File: config.mk
export PLATFORM = ihp-sg13g2
export DESIGN_NAME = routing_lookup_arbiter
export DESIGN_NICKNAME = d
export VERILOG_FILES = /design/src/rtl/routing_pkg.sv /design/src/rtl/lookup_tag_pipe.sv /design/src/rtl/routing_lookup_arbiter.sv
export SDC_FILE = /design/constraint.sdc
export NUM_CORES = 1
export LEC_CHECK = 0
export BUFFER_PORTS_ARGS = -buffer_cell sg13g2_buf_2
export CORE_MARGIN = 20
export CORE_UTILIZATION = 50
export DETAILED_ROUTE_END_ITERATION = 16
export HOLD_SLACK_MARGIN = 0.08
export PLACE_DENSITY = 0.86
export SYNTH_ARGS = -nofsm -noshare
export SYNTH_HDL_FRONTEND = slang
export SYNTH_SLANG_ARGS = --single-unit
File: constraint.sdc
create_clock -name clk -period 2.79 [get_ports clk]
set_clock_uncertainty 0.15 [all_clocks]
set_input_delay 0.1395 -clock clk [delete_from_list [all_inputs] [get_ports clk]]
set_output_delay 0.1395 -clock clk [all_outputs]
set_load 0.03 [all_outputs]
File: src/rtl/routing_pkg.sv
// Shared definitions for the routing lookup path: the two lookup type codes,
// the lookup field widths, and the request bundle sent to the routing system.
package routing_pkg;

   localparam logic LK_HOST    = 1'b0;
   localparam logic LK_PATH    = 1'b1;

   localparam int   HOST_IDX_W = 6;
   localparam int   SW_ID_W    = 4;

   typedef struct packed {
      logic                  lk_type;
      logic [HOST_IDX_W-1:0] host_idx;
      logic [SW_ID_W-1:0]    src_sw;
      logic [SW_ID_W-1:0]    dst_sw;
   } lookup_req_t;

endpackage

File: src/rtl/lookup_tag_pipe.sv
// Tracks lookups issued on one routing-system port. Each issued request
// pushes {v, id} into a LATENCY-deep shift register; the last stage lines up
// with the cycle the routing system returns that lookup's response.
//   in_v / in_id      : request strobe and owning client id
//   slot_v / slot_id  : tag expected to match this cycle's response
//   any_v             : some tracked lookup is still in flight
module lookup_tag_pipe #(
   parameter int LATENCY = 3,
   parameter int ID_W    = 2
) (
   input  logic            clk,
   input  logic            rst,
   input  logic            in_v,
   input  logic [ID_W-1:0] in_id,
   output logic            slot_v,
   output logic [ID_W-1:0] slot_id,
   output logic            any_v
);

   logic [LATENCY-1:0]           v_q, v_d;
   logic [LATENCY-1:0][ID_W-1:0] id_q, id_d;

   always_comb begin
      v_d     = v_q;
      id_d    = id_q;
      v_d[0]  = in_v;
      id_d[0] = in_id;
      for (int k = 1; k < LATENCY; k++) begin
         v_d[k]  = v_q[k-1];
         id_d[k] = id_q[k-1];
      end
   end

   always_ff @(posedge clk or posedge rst) begin
      if (rst) begin
         v_q  <= '0;
         id_q <= '0;
      end else begin
         v_q  <= v_d;
         id_q <= id_d;
      end
   end

   assign slot_v  = v_q[LATENCY-1];
   assign slot_id = id_q[LATENCY-1];
   assign any_v   = |v_q;

endmodule

File: src/rtl/routing_lookup_arbiter.sv
// Shares the two lookup ports (A, B) of the routing system among NUM_REQ
// clients. Up to two round-robin grants per cycle, registered issue onto
// req_a_* / req_b_*, and per-port tag tracking so each response is reported
// with its owning client id.
//   cli_*        : client requests (fields packed per client), cli_ready accept
//   req_a/b_*    : registered lookup strobes and fields to the routing system
//   resp_a/b_*   : response strobes back from the routing system
//   done_a/b_*   : response matched a tracked lookup, with its client id
//   lat_err      : sticky response/tag mismatch, cleared by err_clr
//   busy         : lookups in flight or a request being issued
module routing_lookup_arbiter
   import routing_pkg::*;
#(
   parameter int NUM_REQ = 4,
   parameter int ID_W    = 2,
   parameter int LATENCY = 3
) (
   input  logic                          clk,
   input  logic                          rst,
   input  logic                          system_ready,
   input  logic [NUM_REQ-1:0]            cli_valid,
   output logic [NUM_REQ-1:0]            cli_ready,
   input  logic [NUM_REQ-1:0]            cli_type,
   input  logic [NUM_REQ*HOST_IDX_W-1:0] cli_host_idx,
   input  logic [NUM_REQ*SW_ID_W-1:0]    cli_src_sw,
   input  logic [NUM_REQ*SW_ID_W-1:0]    cli_dst_sw,
   output logic                          req_a_valid,
   output logic                          req_a_type,
   output logic [HOST_IDX_W-1:0]         req_a_host_idx,
   output logic [SW_ID_W-1:0]            req_a_src_sw,
   output logic [SW_ID_W-1:0]            req_a_dst_sw,
   output logic                          req_b_valid,
   output logic                          req_b_type,
   output logic [HOST_IDX_W-1:0]         req_b_host_idx,
   output logic [SW_ID_W-1:0]            req_b_src_sw,
   output logic [SW_ID_W-1:0]            req_b_dst_sw,
   input  logic                          resp_a_valid,
   input  logic                          resp_b_valid,
   output logic                          done_a_valid,
   output logic [ID_W-1:0]               done_a_id,
   output logic                          done_b_valid,
   output logic [ID_W-1:0]               done_b_id,
   output logic                          lat_err,
   input  logic                          err_clr,
   output logic                          busy
);

   logic [ID_W-1:0] rr_ptr_q, rr_ptr_d;
   logic            req_a_valid_q, req_a_valid_d;
   logic            req_b_valid_q, req_b_valid_d;
   lookup_req_t     req_a_q, req_a_d;
   lookup_req_t     req_b_q, req_b_d;
   logic [ID_W-1:0] id_a_q, id_a_d;
   logic [ID_W-1:0] id_b_q, id_b_d;
   logic            lat_err_q, lat_err_d;

   logic            grant_a, grant_b;
   logic [ID_W-1:0] idx_a, idx_b, scan_idx;
   logic            slot_a_v, slot_b_v, any_a, any_b;
   logic [ID_W-1:0] slot_a_id, slot_b_id;
   logic            err_a, err_b;

   function automatic logic [ID_W-1:0] next_ptr(input logic [ID_W-1:0] idx);
      return (int'(idx) == NUM_REQ - 1) ? '0 : idx + ID_W'(1);
   endfunction

   // First valid client from rr_ptr wins port A, the next one port B. The
   // scan visits each client once, so a client can never take both ports.
   always_comb begin
      grant_a  = 1'b0;
      grant_b  = 1'b0;
      idx_a    = '0;
      idx_b    = '0;
      scan_idx = '0;
      if (system_ready && !rst) begin
         for (int i = 0; i < NUM_REQ; i++) begin
            scan_idx = ID_W'((int'(rr_ptr_q) + i) % NUM_REQ);
            if (cli_valid[scan_idx]) begin
               if (!grant_a) begin
                  grant_a = 1'b1;
                  idx_a   = scan_idx;
               end else if (!grant_b) begin
                  grant_b = 1'b1;
                  idx_b   = scan_idx;
               end
            end
         end
      end
   end

   always_comb begin
      cli_ready = '0;
      if (grant_a) cli_ready[idx_a] = 1'b1;
      if (grant_b) cli_ready[idx_b] = 1'b1;
   end

   // A response and its expected tag must coincide; either without the
   // other is flagged and the tag simply falls off the end of the pipe.
   assign err_a = slot_a_v ^ resp_a_valid;
   assign err_b = slot_b_v ^ resp_b_valid;

   always_comb begin
      req_a_valid_d = grant_a;
      req_b_valid_d = grant_b;
      req_a_d       = req_a_q;
      req_b_d       = req_b_q;
      id_a_d        = id_a_q;
      id_b_d        = id_b_q;
      rr_ptr_d      = rr_ptr_q;
      if (grant_a) begin
         req_a_d.lk_type  = cli_type[idx_a];
         req_a_d.host_idx = cli_host_idx[idx_a*HOST_IDX_W +: HOST_IDX_W];
         req_a_d.src_sw   = cli_src_sw[idx_a*SW_ID_W +: SW_ID_W];
         req_a_d.dst_sw   = cli_dst_sw[idx_a*SW_ID_W +: SW_ID_W];
         id_a_d           = idx_a;
         rr_ptr_d         = next_ptr(idx_a);
      end
      // B is always later in scan order than A, so it sets the pointer.
      if (grant_b) begin
         req_b_d.lk_type  = cli_type[idx_b];
         req_b_d.host_idx = cli_host_idx[idx_b*HOST_IDX_W +: HOST_IDX_W];
         req_b_d.src_sw   = cli_src_sw[idx_b*SW_ID_W +: SW_ID_W];
         req_b_d.dst_sw   = cli_dst_sw[idx_b*SW_ID_W +: SW_ID_W];
         id_b_d           = idx_b;
         rr_ptr_d         = next_ptr(idx_b);
      end
      // Set has priority over a same-cycle clear.
      lat_err_d = (lat_err_q && !err_clr) || err_a || err_b;
   end

   always_ff @(posedge clk or posedge rst) begin
      if (rst) begin
         rr_ptr_q      <= '0;
         req_a_valid_q <= 1'b0;
         req_b_valid_q <= 1'b0;
         req_a_q       <= '0;
         req_b_q       <= '0;
         id_a_q        <= '0;
         id_b_q        <= '0;
         lat_err_q     <= 1'b0;
      end else begin
         rr_ptr_q      <= rr_ptr_d;
         req_a_valid_q <= req_a_valid_d;
         req_b_valid_q <= req_b_valid_d;
         req_a_q       <= req_a_d;
         req_b_q       <= req_b_d;
         id_a_q        <= id_a_d;
         id_b_q        <= id_b_d;
         lat_err_q     <= lat_err_d;
      end
   end

   lookup_tag_pipe #(.LATENCY(LATENCY), .ID_W(ID_W)) u_tag_a (
      .clk     (clk),
      .rst     (rst),
      .in_v    (req_a_valid_q),
      .in_id   (id_a_q),
      .slot_v  (slot_a_v),
      .slot_id (slot_a_id),
      .any_v   (any_a)
   );

   lookup_tag_pipe #(.LATENCY(LATENCY), .ID_W(ID_W)) u_tag_b (
      .clk     (clk),
      .rst     (rst),
      .in_v    (req_b_valid_q),
      .in_id   (id_b_q),
      .slot_v  (slot_b_v),
      .slot_id (slot_b_id),
      .any_v   (any_b)
   );

   assign req_a_valid    = req_a_valid_q;
   assign req_a_type     = req_a_q.lk_type;
   assign req_a_host_idx = req_a_q.host_idx;
   assign req_a_src_sw   = req_a_q.src_sw;
   assign req_a_dst_sw   = req_a_q.dst_sw;
   assign req_b_valid    = req_b_valid_q;
   assign req_b_type     = req_b_q.lk_type;
   assign req_b_host_idx = req_b_q.host_idx;
   assign req_b_src_sw   = req_b_q.src_sw;
   assign req_b_dst_sw   = req_b_q.dst_sw;

   assign done_a_valid   = slot_a_v && resp_a_valid;
   assign done_a_id      = slot_a_id;
   assign done_b_valid   = slot_b_v && resp_b_valid;
   assign done_b_id      = slot_b_id;
   assign lat_err        = lat_err_q;
   assign busy           = any_a || any_b || req_a_valid_q || req_b_valid_q;

endmodule

==> flow_summary.toml <==
[run_status]
status = "finished, violations left"
violations = "fanout limit, setup timing"

[placed_design]
port_buffers = 113
hpwl_um = 13120
dp_cells = 503
routabilityCongestion = 0.5206

[final_layout]
layout-drive-gt1-share_pct = 23.69
fin_cells = 629
nNetsFinal = 694
insertedDiodeCount = 0
syn_to_final_growth_pct = 48.89
fillCellCount = 366

[synthesis]
seq_area_frac_synth_pct = 45.53
synth_area_um2 = 6134
synth_top_area_share_pct = 45.53
synth_cell_types = 36
synth_fp_nets = 450
avgSynthCellArea_um2 = 16.14
synthCells = 380
ys_ff_latch = 57
yosysTopAreaCell = "dfrbpq_1"
yosys-top-cells-area = "dfrbpq_1 (46%), mux2_1 (7.7%), a22oi_1 (6.9%)"
ys_warn_count = 1
ys.flop_type = "dfrbpq_1"

[die]
fp.dieH_um = 150.8
core-area_um2 = 11680
die_x_um = 150.8
start_util_pct = 52.50
rows = 28
io_pins = 114
nWellTaps = 0
die_area_um2 = 22730

[clocking]
htree_levels = 4
cts.clk_slew.worst_paths_ps = 30
clock_latency_ps = 330
cts_max_path_buffers = 2
clock-sinks = 57
cts_made_buffers = 17
cts_root_buffer = "buf_4"
cts_tree = "done"

[routing]
dr_total_vias = 4949
drc = 0
drt_iter0_drc = 683
post_drt_via_cell_ratio = 7.868
drtAntennaViolNets = 0
wl_um = 27320
wire_per_inst_um = 43.43
first_pass_iters = 5

[sta]
setup_viol = 7
hold_viol = 0
max_slew_margin_pct = 70.34
drv_fanout = 1
tns_ps = -290.7
maxSlewViolCount = 0
finalCritPeriodShare_pct = 103.1
worst_pin_slew_ps = 743.6
min_period_ps = 2878
max_freq_mhz = 347.5
fin_ws_ps = -87.74

[setup_path]
max_stage_delay_ps = 470
cp_top_family = "buffers and inverters"
critPathBufInv = 3
cp.arrival_ps = 2940
cp-end-kind = "register"
critical_path.cell_chain = "buf_2 -> nand2_1 -> or2_1 -> nand4_1 -> o21ai_1 -> nor2_1 -> a221oi_1 -> dlygate4sd3_1 -> a22oi_1 -> dlygate4sd3_1"
path_max_fanout = 7
slowest_stage = "dlygate4sd3_1"
crit_top_cell = "dlygate4sd3_1"
crit_type = "reg2reg"
path_depth = 10
r2r_cells = 10
required_ps = 2850
cp-start-kind = "register"

[power_and_ir_drop]
power_mw = 3.768
p_per_area_nw_per_um2 = 412.6
irDropWorstVdd_mv = 6.961
leakagePower_nw = 268.7

[global_routing]
grt_overflow = 0
antenna_found_initial = 0
grt_start_max_net_pins = 17
track_usage_pct = 14.56
grt_pass1_wl_um = 35120
grt_pass1_vias = 4434

[flow_run]
drv_cap = 0

[worst_hold_path]
min_delay_path_depth = 4
hold_class = "in2reg"
registers in the layout, summed over array words and instances (netlist names), 3 cells and up:
signal	flops
req_a_host_idx	6
u_tag_b.v_q	3
u_tag_a.v_q	3
u_tag_a.id_d	4
req_a_dst_sw	4
req_b_src_sw	4
req_b_host_idx	6
req_b_dst_sw	4
u_tag_b.id_d	4
req_a_src_sw	4
worst min-delay path, stage by stage:
cell and delay, ps:
buf_2 60, nor2b_1 120, and2_1 130, a21o_1 100
where the power goes:
group / switching (mW) / internal [mW] / total [mW]
Sequential: 0.120 / 1.43 / 1.55
Clock: 0.289 / 0.439 / 0.728
Combinational: 0.824 / 0.666 / 1.49
Total: 1.23 / 2.54 / 3.77
cell usage after synthesis (2+ instances only):
cell,n
dfrbpq_1,57
a22oi_1,39
inv_1,38
nand2_1,30
a21oi_1,28
mux2_1,26
o21ai_1,23
a221oi_1,20
nand3_1,15
nor2_1,14
a21o_1,10
nand2b_1,8
buf_1,7
buf_2,7
buf_4,7
nor3_1,7
and2_1,6
nand4_1,6
or2_1,6
buf_8,3
nor2b_1,3
nor4_1,3
a21oi_2,2
inv_2,2
nor2b_2,2
logic make-up after synthesis:
group / share of synthesized area [%]
muxes: 7.692
AOI/OAI and AO/OA: 21.96
DFF: 45.53
and+or+nand+nor: 15.32
xor gates and xnor gates: 0.4733
buffers and inverters: 9.023
routing by layer:
layer	track usage, %	wire length [um]	up-vias
Metal2	36.92	11080	2304
Metal1	-	-	1911
Metal4	4.602	5847	62
Metal5	0	299	-
Metal3	19.41	10080	672
area by class of cell:
| class | instances | area (um2) | share of cell area, % |
|---|---|---|---|
| clock buffers | 17 | 391.9 | 4.291 |
| flip-flops and latches | 57 | 2792 | 30.57 |
| multi-input cells | 258 | 2796 | 30.61 |
| repair buffers | 250 | 2894 | 31.68 |
| inverters | 40 | 221.4 | 2.424 |
| clock inverters | 7 | 38.10 | 0.4172 |
metrics by stage:
step	cell area [um2]	setup WS, ps	hold slack (ps)	util (%)
5_1_grt	9134	-169.1	95.00	78.17
2_1_floorplan	6134	698.4	33.58	-
3_3_place_gp	7082	849.1	33.80	60.61
4_1_cts	9063	27.48	81.04	77.56
6_report	9134	-87.74	99.55	78.17
3_5_place_dp	7082	780.2	34.22	60.61
final timing paths:
path | startpoint | endpoint | slack [ps]
setup / recovery | rr_ptr_q[1]$_DFFE_PP0P_ | req_b_host_idx[3]$_DFFE_PP0P_ | -90
hold / removal | system_ready | id_a_q[1]$_DFFE_PP0P_ | 100
setup reg to reg | rr_ptr_q[1]$_DFFE_PP0P_ | req_b_host_idx[3]$_DFFE_PP0P_ | -90
hold reg to reg | req_b_host_idx[0]$_DFFE_PP0P_ | req_b_host_idx[0]$_DFFE_PP0P_ | 150
max in group asynchronous | rst | req_a_host_idx[4]$_DFFE_PP0P_ | 1260
min in group asynchronous | rst | id_b_q[0]$_DFFE_PP0P_ | 420
cells in the final DEF, fill, tap and decap left out:
| cell | n |
|---|---|
| a21o_1 | 10 |
| a21o_2 | 1 |
| a21oi_1 | 28 |
| a21oi_2 | 2 |
| a221oi_1 | 20 |
| a22oi_1 | 39 |
| and2_1 | 6 |
| and3_1 | 1 |
| and4_1 | 1 |
| buf_1 | 35 |
| buf_2 | 120 |
| buf_4 | 1 |
| buf_8 | 16 |
| dfrbpq_1 | 57 |
| dlygate4sd3_1 | 95 |
| inv_1 | 45 |
| inv_2 | 2 |
| mux2_1 | 26 |
| nand2_1 | 30 |
| nand2_2 | 1 |
| nand2b_1 | 8 |
| nand3_1 | 15 |
| nand3b_1 | 1 |
| nand4_1 | 6 |
| nor2_1 | 13 |
| nor2_2 | 2 |
| nor2b_1 | 3 |
| nor2b_2 | 2 |
| nor3_1 | 7 |
| nor4_1 | 3 |
| o21ai_1 | 23 |
| or2_1 | 5 |
| or2_2 | 1 |
| or3_2 | 1 |
| or4_1 | 1 |
| xnor2_1 | 1 |
| xor2_1 | 1 |
repair_timing:
action                     CTS  global route
hold buffers                95             0
setup endpoints to repair    0            13
hold endpoints to repair    52             0
setup buffers                0             7
resized for setup            0             9
Note: power is estimated with default switching activity, not from simulation.
